<file path="config.mk">
export PLATFORM = asap7
export DESIGN_NAME = pong_game
export DESIGN_NICKNAME = d
export VERILOG_FILES = /design/src/rtl/pong_game.sv
export SDC_FILE = /design/constraint.sdc
export NUM_CORES = 1
export LEC_CHECK = 0
export ABC_AREA = 1
export BUFFER_PORTS_ARGS = -buffer_cell BUFx4_ASAP7_75t_R
export CORE_ASPECT_RATIO = 1.1
export CORE_UTILIZATION = 35
export CORNER = WC
export CTS_CLUSTER_DIAMETER = 30
export DETAILED_ROUTE_END_ITERATION = 6
export SLEW_MARGIN = 10
export SYNTH_ARGS = -nofsm -noshare
export SYNTH_HDL_FRONTEND = slang
export SYNTH_SLANG_ARGS = --single-unit
</file>
<file path="constraint.sdc">
# times in ps, capacitances in fF
create_clock -name clk -period 720 [get_ports clk]
set_clock_uncertainty 15 [all_clocks]
set_input_delay 144 -clock clk [delete_from_list [all_inputs] [get_ports clk]]
set_output_delay 144 -clock clk [all_outputs]
set_load 2 [all_outputs]
</file>
<file path="src/rtl/pong_game.sv">
// pong_game: pixel-stage Pong for a 640x480 VGA timing generator.
//
// Game state (paddles, ball, scores, SERVE/PLAY/OVER control) advances once
// per frame on frame_tick (y == V_ACTIVE, x == 0), so positions are stable
// for the whole visible frame. Each cycle the current (x, y, de) is rendered
// to a registered RRGGBB colour, and the syncs are registered alongside it
// so colour and syncs leave on the same clock.
//
// Ports:
//   clk, rst_n                      pixel clock, async active-low reset
//   x, y, de                        pixel coordinate and active-video flag
//   hsync_in, vsync_in              syncs from the timing generator
//   btn_l_up/dn, btn_r_up/dn        asynchronous active-high paddle buttons
//   rgb                             {R[1:0], G[1:0], B[1:0]}, 1 cycle latency
//   hsync_o, vsync_o                syncs delayed to match rgb
//   score_l, score_r                binary scores
//
// Build option: define PONG_AI_EN to drive the right paddle from the ball
// position instead of btn_r_* (those buttons still release OVER).
module pong_game #(
  parameter int unsigned H_ACTIVE     = 640,
  parameter int unsigned V_ACTIVE     = 480,
  parameter int unsigned PADDLE_W     = 8,
  parameter int unsigned PADDLE_H     = 64,
  parameter int unsigned BALL_SIZE    = 8,
  parameter int unsigned LP_X         = 16,
  parameter int unsigned RP_X         = 616,
  parameter int unsigned PADDLE_STEP  = 4,
  parameter int unsigned BALL_STEP    = 2,
  parameter int unsigned SERVE_FRAMES = 60,
  parameter int unsigned WIN_SCORE    = 9
) (
  input  logic       clk,
  input  logic       rst_n,
  input  logic [9:0] x,
  input  logic [9:0] y,
  input  logic       de,
  input  logic       hsync_in,
  input  logic       vsync_in,
  input  logic       btn_l_up,
  input  logic       btn_l_dn,
  input  logic       btn_r_up,
  input  logic       btn_r_dn,
  output logic [5:0] rgb,
  output logic       hsync_o,
  output logic       vsync_o,
  output logic [3:0] score_l,
  output logic [3:0] score_r
);

  typedef enum logic [1:0] {SERVE = 2'd0, PLAY = 2'd1, OVER = 2'd2} state_e;

  // 11-bit copies so sums that can pass 1023 never wrap.
  localparam logic [10:0] HA = 11'(H_ACTIVE);
  localparam logic [10:0] VA = 11'(V_ACTIVE);
  localparam logic [10:0] PW = 11'(PADDLE_W);
  localparam logic [10:0] PH = 11'(PADDLE_H);
  localparam logic [10:0] BS = 11'(BALL_SIZE);
  localparam logic [10:0] PS = 11'(PADDLE_STEP);
  localparam logic [10:0] BST = 11'(BALL_STEP);
  localparam logic [10:0] LPX = 11'(LP_X);
  localparam logic [10:0] RPX = 11'(RP_X);

  localparam logic [9:0] BX0     = 10'((H_ACTIVE - BALL_SIZE) / 2);
  localparam logic [9:0] BY0     = 10'((V_ACTIVE - BALL_SIZE) / 2);
  localparam logic [9:0] PY0     = 10'((V_ACTIVE - PADDLE_H) / 2);
  localparam logic [9:0] PY_MAX  = 10'(V_ACTIVE - PADDLE_H);
  localparam logic [9:0] BY_MAX  = 10'(V_ACTIVE - BALL_SIZE);
  localparam logic [9:0] BX_LHIT = 10'(LP_X + PADDLE_W);
  localparam logic [9:0] BX_RHIT = 10'(RP_X - BALL_SIZE);
  localparam logic [9:0] NET_X0  = 10'(H_ACTIVE / 2 - 2);
  localparam logic [9:0] NET_X1  = 10'(H_ACTIVE / 2 + 1);
  localparam logic [7:0] SERVE_LAST = 8'(SERVE_FRAMES - 1);
  localparam logic [3:0] WIN     = 4'(WIN_SCORE);

  // {l_up, l_dn, r_up, r_dn}
  logic [3:0] btn_meta_q, btn_sync_q;
  state_e     state_q, state_d;
  logic [7:0] serve_cnt_q, serve_cnt_d;
  logic [9:0] bx_q, bx_d, by_q, by_d, lp_y_q, lp_y_d, rp_y_q, rp_y_d;
  logic       dx_q, dx_d, dy_q, dy_d;               // 1 = right / down
  logic [3:0] score_l_q, score_l_d, score_r_q, score_r_d;
  logic [5:0] rgb_q, rgb_d;
  logic       hsync_q, vsync_q;

  logic       frame_tick;
  logic [9:0] bx_mv, by_mv, lp_y_mv, rp_y_mv;
  logic       dx_mv, dy_mv, miss_l, miss_r;

  assign frame_tick = (y == 10'(V_ACTIVE)) && (x == '0);

  function automatic logic [9:0] paddle_next(input logic [9:0] py, input logic up,
                                             input logic dn);
    paddle_next = py;
    if (up && !dn)
      paddle_next = (11'(py) >= PS) ? py - 10'(PADDLE_STEP) : '0;
    else if (dn && !up)
      paddle_next = (11'(py) + PS > 11'(PY_MAX)) ? PY_MAX : py + 10'(PADDLE_STEP);
  endfunction

  function automatic logic overlap(input logic [9:0] ball_y, input logic [9:0] py);
    overlap = (11'(ball_y) + BS > 11'(py)) && (11'(ball_y) < 11'(py) + PH);
  endfunction

  // NOTE: sequential state uses non-blocking assignments so every flop samples
  // pre-edge values regardless of statement order.
  always_ff @(posedge clk or negedge rst_n) begin
    if (!rst_n) begin
      btn_meta_q <= '0;
      btn_sync_q <= '0;
    end else begin
      btn_meta_q <= {btn_l_up, btn_l_dn, btn_r_up, btn_r_dn};
      btn_sync_q <= btn_meta_q;
    end
  end

  assign lp_y_mv = paddle_next(lp_y_q, btn_sync_q[3], btn_sync_q[2]);

`ifdef PONG_AI_EN
  // Right paddle chases the ball centre; holds still within one step.
  logic [10:0] rp_ctr, ball_ctr;
  assign rp_ctr   = 11'(rp_y_q) + PH / 11'd2;
  assign ball_ctr = 11'(by_q) + BS / 11'd2;
  always_comb begin
    rp_y_mv = rp_y_q;
    if (ball_ctr > rp_ctr + PS)      rp_y_mv = paddle_next(rp_y_q, 1'b0, 1'b1);
    else if (ball_ctr + PS < rp_ctr) rp_y_mv = paddle_next(rp_y_q, 1'b1, 1'b0);
  end
`else
  assign rp_y_mv = paddle_next(rp_y_q, btn_sync_q[1], btn_sync_q[0]);
`endif

  // Candidate ball move for a PLAY tick; both axes resolve independently.
  always_comb begin
    // NOTE: every combinational output gets a default first so no path
    // leaves it unassigned, which would infer a latch.
    by_mv  = by_q;
    dy_mv  = dy_q;
    bx_mv  = bx_q;
    dx_mv  = dx_q;
    miss_l = 1'b0;
    miss_r = 1'b0;
    if (!dy_q) begin
      if (11'(by_q) < BST) begin by_mv = '0; dy_mv = 1'b1; end
      else by_mv = by_q - 10'(BALL_STEP);
    end else begin
      if (11'(by_q) + BS + BST > VA) begin by_mv = BY_MAX; dy_mv = 1'b0; end
      else by_mv = by_q + 10'(BALL_STEP);
    end
    // Paddle bounce is tested before the miss so it wins.
    if (!dx_q) begin
      if (11'(bx_q) <= LPX + PW && overlap(by_q, lp_y_q)) begin
        bx_mv = BX_LHIT; dx_mv = 1'b1;
      end else if (11'(bx_q) < BST) miss_r = 1'b1;
      else bx_mv = bx_q - 10'(BALL_STEP);
    end else begin
      if (11'(bx_q) + BS >= RPX && overlap(by_q, rp_y_q)) begin
        bx_mv = BX_RHIT; dx_mv = 1'b0;
      end else if (11'(bx_q) + BS + BST > HA) miss_l = 1'b1;
      else bx_mv = bx_q + 10'(BALL_STEP);
    end
  end

  always_comb begin
    state_d     = state_q;
    serve_cnt_d = serve_cnt_q;
    bx_d        = bx_q;
    by_d        = by_q;
    dx_d        = dx_q;
    dy_d        = dy_q;
    lp_y_d      = lp_y_q;
    rp_y_d      = rp_y_q;
    score_l_d   = score_l_q;
    score_r_d   = score_r_q;
    if (frame_tick) begin
      unique case (state_q)
        SERVE: begin
          if (serve_cnt_q == SERVE_LAST) begin
            serve_cnt_d = '0;
            state_d     = PLAY;
          end else serve_cnt_d = serve_cnt_q + 8'd1;
        end
        PLAY: begin
          bx_d = bx_mv; by_d = by_mv; dx_d = dx_mv; dy_d = dy_mv;
          if (miss_r) begin
            score_r_d = score_r_q + 4'd1;
            dx_d      = 1'b0;
            bx_d      = BX0;
            by_d      = BY0;
            state_d   = (score_r_d == WIN) ? OVER : SERVE;
          end else if (miss_l) begin
            score_l_d = score_l_q + 4'd1;
            dx_d      = 1'b1;
            bx_d      = BX0;
            by_d      = BY0;
            state_d   = (score_l_d == WIN) ? OVER : SERVE;
          end
        end
        OVER: begin
          if (|btn_sync_q) begin
            score_l_d = '0;
            score_r_d = '0;
            state_d   = SERVE;
          end
        end
        default: state_d = SERVE;
      endcase
      if (state_q != OVER) begin
        lp_y_d = lp_y_mv;
        rp_y_d = rp_y_mv;
      end
    end
  end

  always_ff @(posedge clk or negedge rst_n) begin
    if (!rst_n) begin
      state_q     <= SERVE;
      serve_cnt_q <= '0;
      bx_q        <= BX0;
      by_q        <= BY0;
      dx_q        <= 1'b1;
      dy_q        <= 1'b1;
      lp_y_q      <= PY0;
      rp_y_q      <= PY0;
      score_l_q   <= '0;
      score_r_q   <= '0;
    end else begin
      state_q     <= state_d;
      serve_cnt_q <= serve_cnt_d;
      bx_q        <= bx_d;
      by_q        <= by_d;
      dx_q        <= dx_d;
      dy_q        <= dy_d;
      lp_y_q      <= lp_y_d;
      rp_y_q      <= rp_y_d;
      score_l_q   <= score_l_d;
      score_r_q   <= score_r_d;
    end
  end

  // Render in priority order: blanking, ball, paddles, dashed centre net.
  always_comb begin
    rgb_d = 6'b000000;
    if (de) begin
      if (11'(x) >= 11'(bx_q) && 11'(x) < 11'(bx_q) + BS &&
          11'(y) >= 11'(by_q) && 11'(y) < 11'(by_q) + BS)
        rgb_d = 6'b111111;
      else if ((11'(x) >= LPX && 11'(x) < LPX + PW &&
                11'(y) >= 11'(lp_y_q) && 11'(y) < 11'(lp_y_q) + PH) ||
               (11'(x) >= RPX && 11'(x) < RPX + PW &&
                11'(y) >= 11'(rp_y_q) && 11'(y) < 11'(rp_y_q) + PH))
        rgb_d = 6'b111111;
      else if (x >= NET_X0 && x <= NET_X1 && !y[3])
        rgb_d = 6'b010101;
    end
  end

  always_ff @(posedge clk or negedge rst_n) begin
    if (!rst_n) begin
      rgb_q   <= '0;
      hsync_q <= 1'b0;
      vsync_q <= 1'b0;
    end else begin
      rgb_q   <= rgb_d;
      hsync_q <= hsync_in;
      vsync_q <= vsync_in;
    end
  end

  assign rgb     = rgb_q;
  assign hsync_o = hsync_q;
  assign vsync_o = vsync_q;
  assign score_l = score_l_q;
  assign score_r = score_r_q;

endmodule

</file>
; ---- After elaboration in Yosys (flattened, before gate mapping)
; Cells that the tools add are included.
[word_totals]
ff_bits = 76
input_bits = 29
output_inout_bits = 16
[classes]
n_addsub = 19
n_lt_le_gt_ge = 28
n_eq_ne = 15
n_mux = 52
n_reduce_logical = 40
[op_table]
columns = operator, count
row1 = $mux W10, 20
row2 = $lt A10 B11 Y1, 6
row3 = $ge A10 B10 Y1, 4
row4 = $gt A11 B9 Y1 const B, 3
row5 = $add A10 B3 Y11 const B, 2
row6 = $add A10 B4 Y11 const B, 2
row7 = $add A10 B7 Y11 const B, 2
row8 = $add A11 B2 Y11 const B, 2
row9 = $gt A11 B10 Y1, 2
row10 = $add A10 B2 Y10 const B, 2
row11 = $add A10 B3 Y10 const B, 2
row12 = $ge A10 B3 Y1 const B, 2
row13 = $logic_and A1 B1 Y1, 20
row14 = $lt A10 B2 Y1 const B, 2
row15 = $sub A10 B2 Y10 const B, 2
row16 = $sub A10 B3 Y10 const B, 2
row17 = $mux W6, 3
row18 = $mux W4, 4
row19 = $pmux W4 S2, 2
row20 = $mux W1, 14
row21 = $mux W2, 6
row22 = $ne A2 B2 Y1 const B, 6
row23 = $reduce_and A4 Y1, 3
row24 = $ge A11 B10 Y1 const B, 1
row25 = other kinds (29), 40

; ---- Logic depth before layout (Yosys ltp)
; Gate-level depths: netlist of the first run.
[logic_depth]
depth_word = 9
mapped_depth = 16
ltp_nobuf = 15

; ---- Worst setup path after synthesis of the first run
; OpenSTA, ideal clock, no wires.
[synth_timing]
path_kind = reg-to-reg
start = register by_q[7]
end = register score_l_q[0] (netlist: score_l[0])
setup_ps = 37.7
arrival_time_ps = 635.9
required_ps = 667.3
setup_slack_ps = 31.3
path_stages_with_launch = 16
path_buffers = 2
path_cell_list = DFFASRHQNx1 > BUFx2 > NOR2x1 > AND3x1 > BUFx2 > FAx1 > AOI21x1 > AND2x2 > NAND2x1 > OAI21x1 > AOI21x1 > AOI21x1 > NOR2x2 > INVx2 > NAND2x1 > OAI21x1
[synth_via]
elab_chain_cells = 8
elab_cells_between_ends = 16
[synth_rtl]
columns = element, line
row1 = from (decl), 80  ; logic [9:0] bx_q, bx_d, by_q, by_d, lp_y_q, lp_y_d, rp_y_q, rp_y_d;
row2 = from (signal assigned), 231  ; by_q <= by_d;
row3 = $add A10 B4 Y11, 102  ; overlap = (11'(ball_y) + BS > 11'(py)) && (11'(ball_y) < 11'(py) + PH);
row4 = $gt A11 B10 Y1, 102
row5 = $logic_and A1 B1 Y1, 102
row6 = "$logic_and A1 B1 Y1, on equally long branches", "152, 157"
row7 = "$mux W1, on equally long branches", "152, 157"
row8 = $mux W1, 151  ; if (!dx_q) begin
row9 = $ne A2 B2 Y1 (no source line), --
row10 = $reduce_and A5 Y1 (no source line) (*), --
row11 = to (signal assigned), 236  ; score_l_q <= score_l_d;
row12 = to (decl), 82  ; logic [3:0] score_l_q, score_l_d, score_r_q, score_r_d;
; Every way passes the cells marked *; elsewhere a longest branch is shown, timed or not.
; A chain may end at the register's enable or synchronous reset.

; ---- Worst setup path in the final report of the first run
[layout_timing]
start = register by_q[4]
end = register score_l_q[0] (netlist: score_l[0])
; The elaborated chain is that of the path after synthesis.

==> results.cfg, run 1 <==
[cells_and_area]
area_delta_synth_final_pct = 11.7
antenna_cells = 0
final_util = 0.396
nets = 1157
drive_above_1_share = 0.231

[logic_synthesis]
synth.distinct_cells = 41
yosys.area.top_type = DFFASRHQNx1
yosysSeqAreaShare = 0.223
ys_seq_elements = 66
yosysMostFrequentCell = INVx1
ys_top_cells_by_count = 154 x INVx1, 123 x NAND2x1, 104 x NOR2x1
syn_area_sq_um = 112
syn_area_per_cell_sq_um = 0.112
ys.warnings.count = 1
synthFlopType = DFFASRHQNx1
synth.area.top_cells = DFFASRHQNx1 22%, NAND2x1 9.6%, NOR2x1 8.1%
synthArstFlopShare = 1.00
yosysTopAreaCellShare = 0.223
synth_cells = 1001

[setup_path]
critPathRequiredTime_ps = 769
critPathTopFamily = simple AND/OR/NAND/NOR gates
crit_path_end_kind = flip-flop
arrival_ps = 741
cp-start-kind = flip-flop
slowest_stage = DFFASRHQNx1
max_stage_delay_ps = 110
crit_fanout = 8
worst_path_most_repeated_cell = AOI21x1
path_cells = NOR2x2 -> AND3x1 -> FAx1 -> AOI21x1 -> AND2x2 -> NAND2x1 -> OAI21x1 -> AOI21x1 -> AOI21x1 -> NOR2x2 -> INVx2 -> NAND2x1 -> OAI21x1
crit_type = reg2reg
path_buf_inv = 1

[route]
wl_per_cell_microns = 2.16
drtIter0Drc = 143
firstDrtPassIters = 3
viasPerCell = 7.08
num_vias = 8983
routed_wl_microns = 2730
ant_nets = 0
drc_errors = 0

[global_routing]
overflow = 0
grt_pass1_wl_microns = 4260
first_global_vias = 8286
grt_usage = 0.0853
grt_max_degree = 40

[cts]
clkSinkCount = 66
cts_buffers = 9
cts-root-buf = BUFx4
insertion_delay_ps = 95
clk_pin_slew_ps = 35
cts_tree = built
clockBufferDepth = 2
htree_levels = 3

[status]
outcome = finished clean

[placed_design]
place_ws_ps = 31.6
port_buffers = 44
dp_hpwl_microns = 2290
gp_congestion = 0.603

[worst_hold_path]
min_path_type = in2reg

[die]
ios = 45
row_count = 69
core_area_sq_um = 317
die_h_microns = 20.8
die_w_microns = 19.1
die_area_sq_um = 396
start_util = 0.354

[timing]
drv_slew = 0
finalCritPeriodShare = 0.961
finalSetupViolCount = 0
tightestPinTransition_ps = 203
hold_viol = 0
min_period_ps = 692
layout_setup_ws_ps = 28.1
relSlewSlack = 0.366
fin_setup_tns_ps = 0
max_clock_freq_ghz = 1.45
rsz0062_at_grt = no

[power_and_ir_drop]
cellLeakagePower_nw = 1620
power_per_cell_area_mw_per_mm2 = 1160
ir_drop_uv = 546

[job]
drv_cap = 0
flip-flops by register name, summed over array words and instances (netlist names):
name         cells
state_q          2
rp_y_q           8
serve_cnt_q      8
score_r          4
btn_sync_q       4
by_q             9
hsync_o          1
dx_q             1
rgb              2
score_l          4
dy_q             1
bx_q             9
btn_meta_q       4
vsync_o          1
lp_y_q           8
through the flow:
stage | cells | cell area (sq um) | hold WS (ps) | total power [mW]
after CTS | 1266 | 125 | 35.7 | 0.148
after floorplan | 1066 | 115 | 52.2 | 0.0790
after global placement | 1251 | 124 | 52.5 | 0.0874
after global routing | 1268 | 125 | 33.3 | 0.152
after detailed placement | 1251 | 124 | 53.3 | 0.0875
final | 1268 | 125 | 42.2 | 0.145
layout make-up:
class / instances / area [sq um]
fill: 1650 / 192
clock buffer: 11 / 1.27
inverter: 159 / 7.09
clock inverter: 4 / 0.321
multi-input combinational: 734 / 76.9
tie: 66 / 2.89
sequential: 66 / 25.0
tap: 138 / 4.02
timing repair buffer: 90 / 7.89
cell usage in the layout, fill, tap and decap left out, types with 53 or more instances in the layout:
master,netlist,final
BUFx4,0,53
TIEHIx1,1,66
AO21x1,72,72
INVx1,154,153
AND3x1,53,53
NAND2x1,123,123
AOI21x1,62,62
NOR2x1,104,104
DFFASRHQNx1,66,66
OAI21x1,65,65
path summary, 6_finish.rpt:
kind | from | to | slack, ps | depth (start not counted)
min reg2reg | btn_meta_q[1] | btn_sync_q[1] | 49 | 1
min in group asynchronous | rst_n | bx_q[1] | 66 | 1
max in group asynchronous | rst_n | serve_cnt_q[3] | 453 | 2
max reg2reg | by_q[4] | score_l[0] | 28 | 13
min | vsync_in | vsync_o | 42 | 1
max | by_q[4] | score_l[0] | 28 | 13
timing repair:
| action | in CTS | in global routing |
|---|---|---|
| hold buffers | 0 | 0 |
| endpoints found under the setup margin | 0 | 3 |
| gates resized for setup | 0 | 2 |
| setup buffers | 0 | 2 |
| hold endpoints to repair | 0 | 0 |
cells by family after synthesis:
group                    after synthesis  share of synthesized area
AO/OA/AOI/OAI                        273                      0.273
XOR/XNOR                              44                     0.0629
adder cells (fa/ha/maj)               11                     0.0142
buffers and inverters                200                     0.0913
flip-flops                            66                      0.223
other                                  1                   0.000390
AND/OR/NAND/NOR                      406                      0.335
per-layer routing:
metal | wire, microns | up-vias | track usage
M7 | 0 | - | 0
M5 | 51 | 0 | 0.0175
M4 | 184 | 46 | 0.0104
M6 | 0 | 0 | 0
M1 | - | 3470 | -
M3 | 1450 | 452 | 0.189
M2 | 1050 | 5015 | 0.192
report_power, final:
part	switching, mW	internal, mW	total (mW)
Sequential	0.000386	0.0597	0.0603
Clock	0.0330	0.0268	0.0599
Combinational	0.0143	0.00962	0.0253
Total	0.0477	0.0962	0.145
(Power assumes the default switching activity.)
==> run 2, diff against run 1 <==
- CELL_PAD_IN_SITES_DETAIL_PLACEMENT: default -> 0
- CELL_PAD_IN_SITES_GLOBAL_PLACEMENT: default -> 1
- PLACE_DENSITY: default -> 0.69
- clock period: 720 -> 770 ps (I/O delays scaled with it)
==> run 2 against run 1 <==
Against the previous run: die area unchanged; highest routed layer unchanged; power decreased by 3.0%; clock power increased by 2%; clock-buffer cell count unchanged; utilization decreased by 0.26 points; non-clock buffer count decreased by 13; largest power group is now the clock network; first-iteration DRC count decreased by 3.5%; register-to-register slack improved by 34 ps; via count about the same.
==> results.cfg, run 2 (synthesized netlist as in run 1, its figures left out) <==
[placed_design]
dp_hpwl_microns = 2320
gp_congestion = 0.632
port_buffers = 44
placed_cell_area_sq_um = 123

[route]
routed_wl_microns = 2820
ant_nets = 0
wl_per_cell_microns = 2.24
viasPerCell = 7.15
drtIter0Drc = 138
wl_m4_microns = 227
drc_errors = 0
num_vias = 8979
wl_m2_microns = 1120
route.m3.wl_microns = 1420
firstDrtPassIters = 4

[setup_path]
critPathRequiredTime_ps = 821
crit_fanout = 10
r2r_start = by_q[7]
max_stage_delay_ps = 97
ff2ff_path_depth = 15
crit_path_end_kind = flip-flop
crit_type = reg2reg
slowest_stage = DFFASRHQNx1
cp-start-kind = flip-flop
path_cells = BUFx2 -> INVx1 -> AOI21x1 -> NOR2x2 -> NAND2x1 -> NAND2x2 -> NOR2x1 -> NAND2x1 -> OAI21x1 -> AOI21x1 -> AOI21x1 -> NOR2x2 -> INVx2 -> NAND2x1 -> OAI21x1
arrival_ps = 759
r2r_end = score_l[0]
reg2reg_slack_ps = 62

[cells_and_area]
antenna_cells = 0
layout_common_cells = 154 x INVx1, 123 x NAND2x1, 104 x NOR2x1, 72 x AO21x1
drive_above_1_share = 0.222
nets = 1144
final_util = 0.393
multi_input_area_sq_um = 76.9
area_delta_synth_final_pct = 11.0
register_area_sq_um = 25.0
layout_commonest_cell = INVx1
reg.largest.list = bx_q (9), by_q (9)
n_fill_cell = 1727
final_area_sq_um = 125

[power_and_ir_drop]
ir_drop_uv = 768
power_per_cell_area_mw_per_mm2 = 1130
total_power_uw = 141
cellLeakagePower_nw = 1590

[die]
row_count = 69
die_h_microns = 20.8
ios = 45
die_area_sq_um = 396
core_area_sq_um = 317
die_w_microns = 19.1
start_util = 0.354

[timing]
hold_viol = 0
fin_setup_tns_ps = 0
hold_slack_ps = 46.9
drv_slew = 0
max_clock_freq_ghz = 1.41
finalSetupViolCount = 0
finalCritPeriodShare = 0.920
relSlewSlack = 0.303
min_period_ps = 708
rsz0062_at_grt = no
tightestPinTransition_ps = 223

[cts]
cts_hold_buf = 0
cts_buffers = 9
cts_tree = built
insertion_delay_ps = 98
clkSinkCount = 66
clockBufferDepth = 2
clk_pin_slew_ps = 41
cts-root-buf = BUFx4
htree_levels = 3
postCtsSetupRepairBufs = 0
cts_resized = 0

[worst_hold_path]
hp-start = btn_meta_q[1]
min_path_type = reg2reg
holdPathStages = 1
worstHoldEndpoint = btn_sync_q[1]

[global_routing]
grt_usage = 0.0877
grt_max_degree = 47
overflow = 0
grt_pass1_wl_microns = 4350
first_global_vias = 8343

[job]
drv_cap = 0

[status]
outcome = finished clean
[run 2: changes by cell type in the layout (fill, tap and decap cells not counted), sizes merged]
cell / delta
INV: +1
BUF: -13
[run 2: layout make-up]
class,count,area share
Multi-Input combinational cell,734,0.617
Sequential cell,66,0.201
Inverter,159,0.0567
Timing Repair Buffer,77,0.0557
Tap cell,138,0.0323
Tie cell,66,0.0232
Clock buffer,11,0.0104
Clock inverter,5,0.00351
[run 2: metal layers]
metal / part of all wire / up-vias / GRT usage
M5: 0.017 / 0 / 0.0157
M2: 0.40 / 5042 / 0.202
M3: 0.51 / 450 / 0.185
M7: 0 / - / 0
M4: 0.081 / 42 / 0.0205
M1: - / 3445 / -
M6: 0 / 0 / 0
[run 2: worst max-delay path, delay by kind of cell, from the launching register on]
kind	cells	cell delay, ps
AND/OR/NAND/NOR	7	221
AO/OA/AOI/OAI	5	203
flip-flops	1	97
buffers and inverters	3	135
[run 2: power breakdown]
group          switching [mW]  leakage, nW  internal (mW)
Clock                  0.0342         29.5         0.0268
Combinational          0.0134         1410        0.00901
Sequential           0.000361          158         0.0558
[run 2: worst max-delay path by stage]
stage,start,endpoint,slack (ps),cells past startpoint
finish,by_q[7],score_l[0],62,15
global route,by_q[6],score_l[0],30,15
CTS,by_q[6],score_l[0],66,15
detailed placement,by_q[6],score_l[0],70,15
global placement,by_q[6],score_l[1],74,15
floorplan,by_q[7],score_l[0],81,15
[run 2: metrics by stage]
stage,std cells,setup slack [ps]
5_1_grt,1256,30.2
3_3_place_gp,1240,73.7
3_5_place_dp,1240,69.5
6_report,1256,62.0
4_1_cts,1256,66.0
2_1_floorplan,1066,81.3
